### config.mk
export PLATFORM = ihp-sg13g2
export DESIGN_NAME = code_run_encoder
export DESIGN_NICKNAME = d
export VERILOG_FILES = /design/src/rtl/code_run_encoder.sv
export SDC_FILE = /design/constraint.sdc
export NUM_CORES = 1
export LEC_CHECK = 0
export ABC_AREA = 1
export BUFFER_PORTS_ARGS = -buffer_cell sg13g2_buf_2
export CAP_MARGIN = 20
export CORE_MARGIN = 20
export CORE_UTILIZATION = 50
export CTS_CLUSTER_SIZE = 5
export DETAILED_ROUTE_END_ITERATION = 6
export PLACE_DENSITY = 0.79
export SLEW_MARGIN = 20
export SYNTH_ARGS = -nofsm -noshare
export SYNTH_HDL_FRONTEND = slang
export SYNTH_SLANG_ARGS = --single-unit
### constraint.sdc
create_clock -name _clock -period 1 [get_ports _clock]
set_input_delay 0.2 -clock _clock [delete_from_list [all_inputs] [get_ports _clock]]
set_output_delay 0.2 -clock _clock [all_outputs]
set_load 0.05 [all_outputs]
### src/rtl/code_run_encoder.sv
// rtl/code_run_encoder.sv - run-length encoder of a 2-bit code stream into a FWFT record FIFO
// Optional macro RUN_FLUSH_EN adds a flush input that closes the open run on demand.
module code_run_encoder #(
    parameter int LEN_W      = 4,
    parameter int FIFO_DEPTH = 4
) (
    input  logic             _clock,
    input  logic             _reset,
    input  logic [1:0]       code_in,
    input  logic             code_valid,
`ifdef RUN_FLUSH_EN
    input  logic             flush,
`endif
    output logic [1:0]       rec_code,
    output logic [LEN_W-1:0] rec_len,
    output logic             rec_valid,
    input  logic             rec_ready,
    output logic             overflow
);

    localparam int               AW      = $clog2(FIFO_DEPTH);
    localparam logic [LEN_W-1:0] MAX_LEN = '1;
    localparam logic [LEN_W-1:0] LEN_ONE = LEN_W'(1);
    localparam logic [AW:0]      PTR_ONE = (AW + 1)'(1);
    localparam logic             ST_IDLE = 1'b0;
    localparam logic             ST_RUN  = 1'b1;

    logic             state_q, state_d;
    logic [1:0]       cur_code_q, cur_code_d;
    logic [LEN_W-1:0] cur_len_q, cur_len_d;
    logic [AW:0]      wr_ptr_q, wr_ptr_d;
    logic [AW:0]      rd_ptr_q, rd_ptr_d;
    logic             overflow_q, overflow_d;
    logic [LEN_W+1:0] mem_q [FIFO_DEPTH];

    logic             flush_w;
    logic             push;
    logic             pop;
    logic             empty;
    logic             full;
    logic             wr_en;
    logic [LEN_W+1:0] head;

`ifdef RUN_FLUSH_EN
    assign flush_w = flush;
`else
    assign flush_w = 1'b0;
`endif

    always_comb begin
        state_d    = state_q;
        cur_code_d = cur_code_q;
        cur_len_d  = cur_len_q;
        push       = 1'b0;
        case (state_q)
            ST_IDLE: begin
                if (code_valid) begin
                    cur_code_d = code_in;
                    cur_len_d  = LEN_ONE;
                    state_d    = ST_RUN;
                end
            end
            default: begin
                if (code_valid) begin
                    if (flush_w || code_in != cur_code_q || cur_len_q == MAX_LEN) begin
                        push       = 1'b1;
                        cur_code_d = code_in;
                        cur_len_d  = LEN_ONE;
                    end else begin
                        cur_len_d = cur_len_q + LEN_ONE;
                    end
                end else if (flush_w) begin
                    push      = 1'b1;
                    cur_len_d = '0;
                    state_d   = ST_IDLE;
                end
            end
        endcase
    end

    // Extra pointer MSB distinguishes full from empty when the indices match.
    assign empty = (wr_ptr_q == rd_ptr_q);
    assign full  = (wr_ptr_q[AW] != rd_ptr_q[AW]) && (wr_ptr_q[AW-1:0] == rd_ptr_q[AW-1:0]);
    assign pop   = !empty && rec_ready;
    // Push into a full FIFO succeeds only when the head leaves in the same cycle.
    assign wr_en = push && (!full || pop);

    always_comb begin
        wr_ptr_d   = wr_en ? wr_ptr_q + PTR_ONE : wr_ptr_q;
        rd_ptr_d   = pop ? rd_ptr_q + PTR_ONE : rd_ptr_q;
        overflow_d = overflow_q || (push && full && !pop);
    end

    always_ff @(posedge _clock) begin
        if (_reset) begin
            state_q    <= ST_IDLE;
            cur_code_q <= '0;
            cur_len_q  <= '0;
            wr_ptr_q   <= '0;
            rd_ptr_q   <= '0;
            overflow_q <= 1'b0;
        end else begin
            state_q    <= state_d;
            cur_code_q <= cur_code_d;
            cur_len_q  <= cur_len_d;
            wr_ptr_q   <= wr_ptr_d;
            rd_ptr_q   <= rd_ptr_d;
            overflow_q <= overflow_d;
        end
    end

    always_ff @(posedge _clock) begin
        if (!_reset && wr_en) begin
            mem_q[wr_ptr_q[AW-1:0]] <= {cur_code_q, cur_len_q};
        end
    end

    assign head      = mem_q[rd_ptr_q[AW-1:0]];
    assign rec_valid = !empty;
    assign rec_code  = empty ? 2'b00 : head[LEN_W+1:LEN_W];
    assign rec_len   = empty ? '0 : head[LEN_W-1:0];
    assign overflow  = overflow_q;

endmodule

[Word level (Yosys, flattened, before mapping)]
Memory sizes are Yosys's and may differ from the RTL's. A register that Yosys moved wholly into a read port is not among the register bits.
Cells that the tools add are included.
Widths: inputs -> output; s select.
Cells by class
  add/sub/neg operators: 3
  muxes and demuxes: 19
  equality and inequality tests: 6
  reductions and logical operators: 14
Operators with widths (count)
  $mux 4: 5
  $mux 2: 7
  $mux 1: 7
  $add 3x1->3 const B: 2
  $logic_and 1x1->1: 6
  $add 4x1->4 const B: 1
  $eq 4x4->1 const B: 1
  $logic_not 1->1: 4
  $eq 3x3->1: 1
  $logic_or 1x1->1: 3
  $eq 2x2->1: 1
  $ne 2x1->1 const B: 1
  $ne 2x2->1: 1
  $reduce_and 2->1: 1
  $ne 1x1->1: 1
Storage, ports and cells
  input port bits: 6
  memories: 1
  RAM bits: 24
  register bits after elaboration: 14
Memories
  mem_q: depth 4, bits a word 6, rd ports 1, clocked after memory_dff 1, write ports 1, line 34  | logic [LEN_W+1:0] mem_q [FIFO_DEPTH];

[Depth between registers and ports, before layout]
Gate-level depths: netlist of run 1.
  word-level depth: 9
  gate-level depth with buffers: 9

[Worst setup path after synthesis of run 1]
No wires, ideal clock.
  kind: flip-flop to output port
  start: reg with a tool-made name
  end: out rec_code[0]
  stages on the path, launching flop included: 5
  data arrival time: 0.898 ns
  path slack: -0.098 ns
  buffers on the path: 1
  path through: dfrbpq_1 > buf_1 > mux2_1 > a22oi_1 > nor2_1
RTL lines
  to (decl): line 14  | output logic [1:0] rec_code,

[Worst setup path in the final report of run 1]
  start: reg wr_ptr_q[0]
  end: out rec_valid
On the way
  cells in the longest elaborated chain, start to end: 2
RTL lines
  from (decl): line 31  | logic [AW:0] wr_ptr_q, wr_ptr_d;
  from (signal assigned): line 106  | wr_ptr_q <= wr_ptr_d;
  $eq 3x3->1: line 82  | assign empty = (wr_ptr_q == rd_ptr_q);
  $logic_not 1->1: line 119  | assign rec_valid = !empty;
  to (decl): line 16  | output logic rec_valid,
No other way between the ends.

==> flow_metrics.env, run 1 <==
export IMPL_io_pins=14
export IMPL_violations="negative setup slack"
export IMPL_yosys_register_bits=40
export IMPL_layout_setup_ws_ps=-166.9
export IMPL_p_clk_share_pct=21.5
export IMPL_drv_fanout=0
export IMPL_outcome="complete, but fails checks"
export IMPL_port_buffer_count=13
export IMPL_via_count=1777
export IMPL_cp_startpoint_kind="flop"
export IMPL_crit_path_cell_trace="xnor2_1, nand2_1, buf_1, nor2_2, buf_8, inv_1, buf_4"
export IMPL_post_synth_instance_area_sq_um=3712
export IMPL_critical_path_reg2reg_startpoint="cur_code_q[1]"
export IMPL_finalNonFillerCells=354
export IMPL_worst_slew_pin_slew_ps=194.0
export IMPL_start_util_pct=51.96
export IMPL_synth_warning_count=1
export IMPL_hold_class="primary input to flop"
export IMPL_routed_via_density=5.020
export IMPL_synth_area_top_cells="sg13g2_dfrbpq_1, sg13g2_nand2_1, sg13g2_nand3_1"
export IMPL_endpoint_of_the_worst_hold_path="cur_code_q[1]"
export IMPL_drcViolationCount=0
export IMPL_grt_util_all_layers_pct=6.231
export IMPL_place_hpwl_microns=5022
export IMPL_slew_headroom_pct=92.26
export IMPL_drt_pass1_iter_count=4
export IMPL_synth_area_leader_cell="sg13g2_dfrbpq_1"
export IMPL_fp_dieH_microns=126.2
export IMPL_cpPeakStageDelay_ps=190
export IMPL_slew_violations=0
export IMPL_r2r_slack_ps=-120
export IMPL_max_clock_freq_ghz=0.8570
export IMPL_fp_coreArea_sq_um=7145
export IMPL_later_pin_clock_latency_in_the_skew_report_ps=230
export IMPL_cpMaxStageDelayCell="sg13g2_dfrbpq_2"
export IMPL_worst_r2r_path_depth=10
export IMPL_share_seq_of_total_power_pct=64.4
export IMPL_power_switching_share_pct=19.05
export IMPL_min_delay_start="code_in[1]"
export IMPL_std_cell_rows=22
export IMPL_wl_per_cell_microns=19.18
export IMPL_grt_max_degree=9
export IMPL_grt_overflow_total=0
export IMPL_htreeDepth=3
export IMPL_syn_area_per_cell_sq_um=15.47
export IMPL_detailed_place_area_sq_um=4500
export IMPL_max_cap_violations=0
export IMPL_die_width_microns=126.2
export IMPL_drive_gt1_share_pct=28.53
export IMPL_layout_core_utilization_pct=69.83
export IMPL_fin_skew_ps=7.343
export IMPL_synthDistinctLibCells=22
export IMPL_r2r_end="wr_ptr_q[2]"
export IMPL_pwr_density_cell_nw_per_um2=716.5
export IMPL_timing_worst_setup_path_type="flop to primary output"
export IMPL_final_antenna_net_count=0
export IMPL_cts_root_buf="sg13g2_buf_4"
export IMPL_leakage_nw=161.6
export IMPL_min_period_over_period_pct=116.7
export IMPL_first_iter_violations=44
export IMPL_num_nets_final=356
export IMPL_syn_instance_count=240
export IMPL_numPlacedInstances=332
export IMPL_setup_violations_final=34
export IMPL_ir_worst_vdd_v=0.004178
export IMPL_dieArea_sq_um=15920
export IMPL_p_int_mw=2.894
export IMPL_grt_pass1_vias=1880
export IMPL_worst_hold_path_num_cells=3
export IMPL_area_share_of_the_leading_cell_type_in_the_synthesized_netlist_pct=52.79
export IMPL_cp_max_fo=8
export IMPL_numCtsBuffers=9
export IMPL_gp_routability_congestion=0.4878
export IMPL_path_clk_slew_ps=50
export IMPL_unrepaired_setup_endpoints_after_global_routing="true"
export IMPL_tritoncts_num_sinks=40
export IMPL_final_min_clock_period_ps=1167
export IMPL_detail_route_wirelength_microns=6790
export IMPL_net_switching_power_uw=681.1
export IMPL_final_area_sq_um=4990
export IMPL_critical_path_required_ps=800
export IMPL_final_hold_violation_count=0
export IMPL_n_tap_cell=0
export IMPL_antenna_found_initial=0
export IMPL_crit_arrival_ps=970
export IMPL_comb_power_share_pct=14.0
export IMPL_global_route_wire_length_before_repair_microns=10870
export IMPL_area_delta_synth_final_pct=34.41
export IMPL_number_of_hold_buffers_added_after_cts=0
export IMPL_synth_seq_area_share_pct=52.79
export IMPL_worst_setup_path_end_kind="primary output"
export IMPL_clk_path_buf_depth=2
export IMPL_insertedDiodeCount=0
export IMPL_cts_tree="built"
## power by group through the flow
stage | Clock, mW | Sequential, mW | Combinational [mW]
5_1_grt | 0.857 | 2.31 | 0.543
6_report | 0.770 | 2.30 | 0.502
3_3_place_gp | 0 | 2.32 | 0.418
4_1_cts | 0.785 | 2.30 | 0.474
2_1_floorplan | 0 | 2.32 | 0.272
3_5_place_dp | 0 | 2.32 | 0.428
## cell families (layout without fill, tap and decap cells)
family | Yosys count | count (layout) | share of synthesized area [%]
other | 1 | 40 | 0.1955
and+or+nand+nor | 135 | 135 | 29.67
AOI/OAI and AO/OA | 22 | 22 | 5.664
muxes | 6 | 6 | 2.933
xor gates and xnor gates | 9 | 9 | 3.519
buffers and inverters | 27 | 102 | 5.230
DFF | 40 | 40 | 52.79
## layout by cell type, fill, tap and decap left out
| master | netlist | final |
|---|---|---|
| sg13g2_a21oi_1 | 14 | 10 |
| sg13g2_dfrbpq_1 | 40 | 30 |
| sg13g2_inv_2 | 0 | 5 |
| sg13g2_buf_1 | 3 | 41 |
| sg13g2_nor2_2 | 3 | 16 |
| sg13g2_buf_2 | 0 | 14 |
| sg13g2_inv_4 | 1 | 1 |
| sg13g2_nor2b_2 | 2 | 2 |
| sg13g2_xor2_1 | 2 | 2 |
| sg13g2_buf_4 | 0 | 14 |
| sg13g2_a22oi_1 | 6 | 6 |
| sg13g2_nand2_2 | 3 | 21 |
| sg13g2_dfrbpq_2 | 0 | 10 |
| sg13g2_inv_1 | 21 | 16 |
| sg13g2_nor3_2 | 1 | 3 |
| sg13g2_o21ai_1 | 2 | 2 |
| sg13g2_xnor2_1 | 7 | 7 |
| sg13g2_mux2_1 | 6 | 6 |
| sg13g2_nor2_1 | 21 | 8 |
| sg13g2_nand3_1 | 30 | 30 |
| sg13g2_nor2b_1 | 1 | 1 |
| sg13g2_nand2b_1 | 8 | 8 |
| sg13g2_nor3_1 | 5 | 3 |
| sg13g2_a21oi_2 | 0 | 4 |
| sg13g2_tiehi | 1 | 40 |
| sg13g2_buf_8 | 2 | 11 |
| sg13g2_nand2_1 | 61 | 43 |
## worst max-delay path: cells and delay by family (launching register included)
family                 cells  cell delay, ps
AND/OR/NAND/NOR            2             140
buffers and inverters      4             320
XOR/XNOR                   1              90
flip-flops                 1             190
## Yosys cell counts
cell type / instances
sg13g2_nand2_1: 61
sg13g2_dfrbpq_1: 40
sg13g2_nand3_1: 30
sg13g2_inv_1: 21
sg13g2_nor2_1: 21
sg13g2_a21oi_1: 14
sg13g2_nand2b_1: 8
sg13g2_xnor2_1: 7
sg13g2_a22oi_1: 6
sg13g2_mux2_1: 6
sg13g2_nor3_1: 5
sg13g2_buf_1: 3
sg13g2_nand2_2: 3
sg13g2_nor2_2: 3
sg13g2_buf_8: 2
sg13g2_nor2b_2: 2
sg13g2_o21ai_1: 2
sg13g2_xor2_1: 2
sg13g2_inv_4: 1
sg13g2_nor2b_1: 1
sg13g2_nor3_2: 1
sg13g2_tiehi: 1
## stage by stage
stage	power (mW)	hold slack, ps	setup TNS (ps)	setup WS, ps
finish	3.575	165.4	-2850	-166.9
global route	3.707	155.9	-5648	-244.9
CTS	3.556	163.2	-2896	-200.7
detailed placement	2.750	275.7	-2607	-108.6
global placement	2.738	278.2	-1743	-77.62
floorplan	2.595	258.7	-423.8	-39.14
## flip-flops by register name, summed over array words and instances, names as in the netlist, named ones only
signal,flops
mem_q,24
cur_code_q,2
rd_ptr_q,3
state_q,1
cur_len_q,4
overflow,1
wr_ptr_q,3
## repair_timing
action	in CTS	in global routing
gates resized for setup	26	36
endpoints found under the setup margin	34	45
gates cloned	0	0
pin swaps	16	13
setup buffers	5	6
## per-layer routing
metal,up-vias,routed length [microns],GRT usage (%)
Metal1,994,-,-
Metal2,761,4059,17.52
Metal4,0,158,0
Metal5,-,0,0
Metal3,22,2572,8.599
## how the worst max path moves through the flow
| stage | from | to | cells past startpoint | slack, ps |
|---|---|---|---|---|
| 2_1_floorplan | wr_ptr_q[0] | rec_valid | 4 | -40 |
| 3_3_place_gp | code_in[1] | wr_ptr_q[1] | 10 | -80 |
| 3_5_place_dp | code_in[0] | wr_ptr_q[1] | 10 | -110 |
| 4_1_cts | rd_ptr_q[0] | rec_len[2] | 7 | -200 |
| 5_1_grt | wr_ptr_q[0] | rec_len[1] | 7 | -240 |
| 6_report | wr_ptr_q[0] | rec_valid | 7 | -170 |
## area by class of cell
cell class	count	area [sq um]
fillers	352	2156
repair buffers	65	713.1
tie cells	40	290.3
clock buffers	15	174.2
flip-flops and latches	40	1978
multi-input cells	172	1700
inverters	22	134.3
No activity file was read; power rests on OpenSTA's default activity.
==> run 2: changes to the inputs <==
--- a/config.mk
+++ b/config.mk
@@ -13,6 +13,7 @@
 export CTS_CLUSTER_SIZE = 5
 export DETAILED_ROUTE_END_ITERATION = 6
 export PLACE_DENSITY = 0.79
+export REMOVE_ABC_BUFFERS = 1
 export SLEW_MARGIN = 20
 export SYNTH_ARGS = -nofsm -noshare
 export SYNTH_HDL_FRONTEND = slang
==> constraint.sdc (replaced) <==
create_clock -name _clock -period 0.95 [get_ports _clock]
set_input_delay 0.19 -clock _clock [delete_from_list [all_inputs] [get_ports _clock]]
set_output_delay 0.19 -clock _clock [all_outputs]
set_load 0.05 [all_outputs]
==> run 2 against run 1 <==
The run still ends with negative setup slack unresolved. Clock skew hardly changed. First-iteration DRC count increased by 91%. Wire length is 1.7% higher. Register-to-register slack got worse by 60 ps. Sequential power grew 5%. Critical path type unchanged.
==> flow_metrics.env, run 2 (same netlist as run 1, synthesis figures left out) <==
export IMPL_largest_register_ffs=24
export IMPL_later_pin_clock_latency_in_the_skew_report_ps=230
export IMPL_detail_route_wirelength_microns=6903
export IMPL_insertedDiodeCount=0
export IMPL_dieArea_sq_um=15920
export IMPL_min_period_over_period_pct=125.9
export IMPL_cpMaxStageDelayCell="sg13g2_dfrbpq_2"
export IMPL_timing_worst_setup_path_type="flop to primary output"
export IMPL_worst_hold_path_num_cells=4
export IMPL_cts_root_buf="sg13g2_buf_4"
export IMPL_critical_path_required_ps=760
export IMPL_num_nets_final=364
export IMPL_fp_dieH_microns=126.2
export IMPL_layout_cells_most_common="sg13g2_nand2_1"
export IMPL_cpPeakStageDelay_ps=190
export IMPL_numPlacedInstances=329
export IMPL_tritoncts_num_sinks=40
export IMPL_wl_per_cell_microns=19.39
export IMPL_std_cell_rows=22
export IMPL_io_pins=14
export IMPL_antenna_found_initial=0
export IMPL_crit_arrival_ps=1010
export IMPL_r2r_end="mem_q[1][5]"
export IMPL_die_width_microns=126.2
export IMPL_critical_path_reg2reg_startpoint="wr_ptr_q[0]"
export IMPL_cts_tree="built"
export IMPL_numCtsBuffers=9
export IMPL_violations="negative setup slack"
export IMPL_start_util_pct=51.96
export IMPL_cp_startpoint_kind="flop"
export IMPL_ir_worst_vdd_v=0.006729
export IMPL_final_antenna_net_count=0
export IMPL_clk_path_buf_depth=2
export IMPL_grt_util_all_layers_pct=6.353
export IMPL_pwr_density_cell_nw_per_um2=741.6
export IMPL_unrepaired_setup_endpoints_after_global_routing="true"
export IMPL_pre_cts_ws_ps=-181.4
export IMPL_final_min_clock_period_ps=1196
export IMPL_max_cap_violations=0
export IMPL_via_count=1831
export IMPL_fp_coreArea_sq_um=7145
export IMPL_first_iter_violations=84
export IMPL_grt_max_degree=9
export IMPL_drv_fanout=0
export IMPL_drive_gt1_share_pct=26.12
export IMPL_slew_violations=0
export IMPL_drcViolationCount=0
export IMPL_endpoint_of_the_worst_hold_path="cur_code_q[1]"
export IMPL_outcome="complete, but fails checks"
export IMPL_finalNonFillerCells=356
export IMPL_slew_headroom_pct=92.18
export IMPL_grt_overflow_total=0
export IMPL_setup_tns_ps=-5677
export IMPL_drt_pass1_iter_count=4
export IMPL_final_hold_violation_count=0
export IMPL_final_cell_mix="sg13g2_nand2_1, sg13g2_buf_1, sg13g2_tiehi, sg13g2_dfrbpq_1, sg13g2_nand3_1"
export IMPL_htreeDepth=3
export IMPL_cp_max_fo=8
export IMPL_min_delay_start="code_in[1]"
export IMPL_worst_slew_pin_slew_ps=196.1
export IMPL_global_route_wire_length_before_repair_microns=11200
export IMPL_hold_class="primary input to flop"
export IMPL_fin_skew_ps=6.914
export IMPL_layout_setup_ws_ps=-246.3
export IMPL_gp_routability_congestion=0.4846
export IMPL_routed_via_density=5.143
export IMPL_worst_r2r_path_depth=10
export IMPL_number_of_hold_buffers_added_after_cts=0
export IMPL_crit_path_cell_trace="xnor2_1, nand2_2, buf_2, nor2_2, buf_8, nor2_2, buf_8"
export IMPL_n_tap_cell=0
export IMPL_grt_pass1_vias=1962
export IMPL_worst_setup_path_end_kind="primary output"
export IMPL_port_buffer_count=13
export IMPL_setup_violations_final=41
export IMPL_max_clock_freq_ghz=0.8359
export IMPL_area_delta_synth_final_pct=34.26
export IMPL_place_hpwl_microns=5023
export IMPL_r2r_slack_ps=-180
export IMPL_path_clk_slew_ps=40
export IMPL_leakage_nw=164.0
## run 2: cell count changes in the layout (fill, tap and decap cells not counted), moves of 3 or more
cell / before / now
sg13g2_nand2_1: 43 / 53
sg13g2_nand2_2: 21 / 11
sg13g2_nor3_1: 3 / 0
sg13g2_nor3_2: 3 / 6
## run 2: timing repair
action,CTS,global route
resized for setup,48,18
endpoints found under the setup margin,43,45
hold endpoints to repair,0,0
gates cloned,0,0
pin swaps,40,16
setup buffers,47,5
## run 2: how the worst max path moves through the flow
stage / depth (start not counted) / to / slack (ps) / start
global route: 7 / rec_len[2] / -330 / rd_ptr_q[0]
floorplan: 8 / mem_q[0][0] / -230 / cur_len_q[0]
CTS: 7 / rec_len[2] / -250 / wr_ptr_q[1]
detailed placement: 8 / mem_q[0][1] / -180 / code_in[0]
finish: 7 / rec_len[2] / -250 / rd_ptr_q[0]
global placement: 8 / mem_q[2][5] / -170 / code_in[1]
## run 2: area by class of cell
class                           count  area (sq um)
Multi-Input combinational cell    172          1682
Tie cell                           40         290.3
Sequential cell                    40          1976
Timing Repair Buffer               73         772.9
Inverter                           22         132.5
Fill cell                         345          2161
Clock buffer                        9         130.6
## run 2: report_power, final
part	total, mW	switching [mW]	internal (mW)
Sequential	2.42	0.0328	2.39
Clock	0.725	0.377	0.347
Combinational	0.549	0.302	0.247
Total	3.70	0.713	2.98
## run 2: critical path: cells and delay by family (launching register included)
family                 cells  cell delay, ps
AND/OR/NAND/NOR            3             190
flip-flops                 1             190
XOR/XNOR                   1             110
buffers and inverters      3             280
## run 2: routing by layer
layer   track usage (%)  routed length [microns]  up-vias
Metal1                -                        -      999
Metal2            16.50                     3861      785
Metal3            9.587                     2757       47
Metal4           0.2704                      283        0
Metal5                0                        0        -
## run 2: stage by stage
step / power (mW) / cell area (sq um) / hold slack (ps) / util [%]
after global placement: 2.860 / 4393 / 273.1 / 61.48
after detailed placement: 2.871 / 4393 / 277.8 / 61.48
after floorplan: 2.701 / 3926 / 242.7 / -
after global routing: 3.824 / 4984 / 209.9 / 69.76
final: 3.696 / 4984 / 221.0 / 69.76
after CTS: 3.681 / 4877 / 222.0 / 68.26
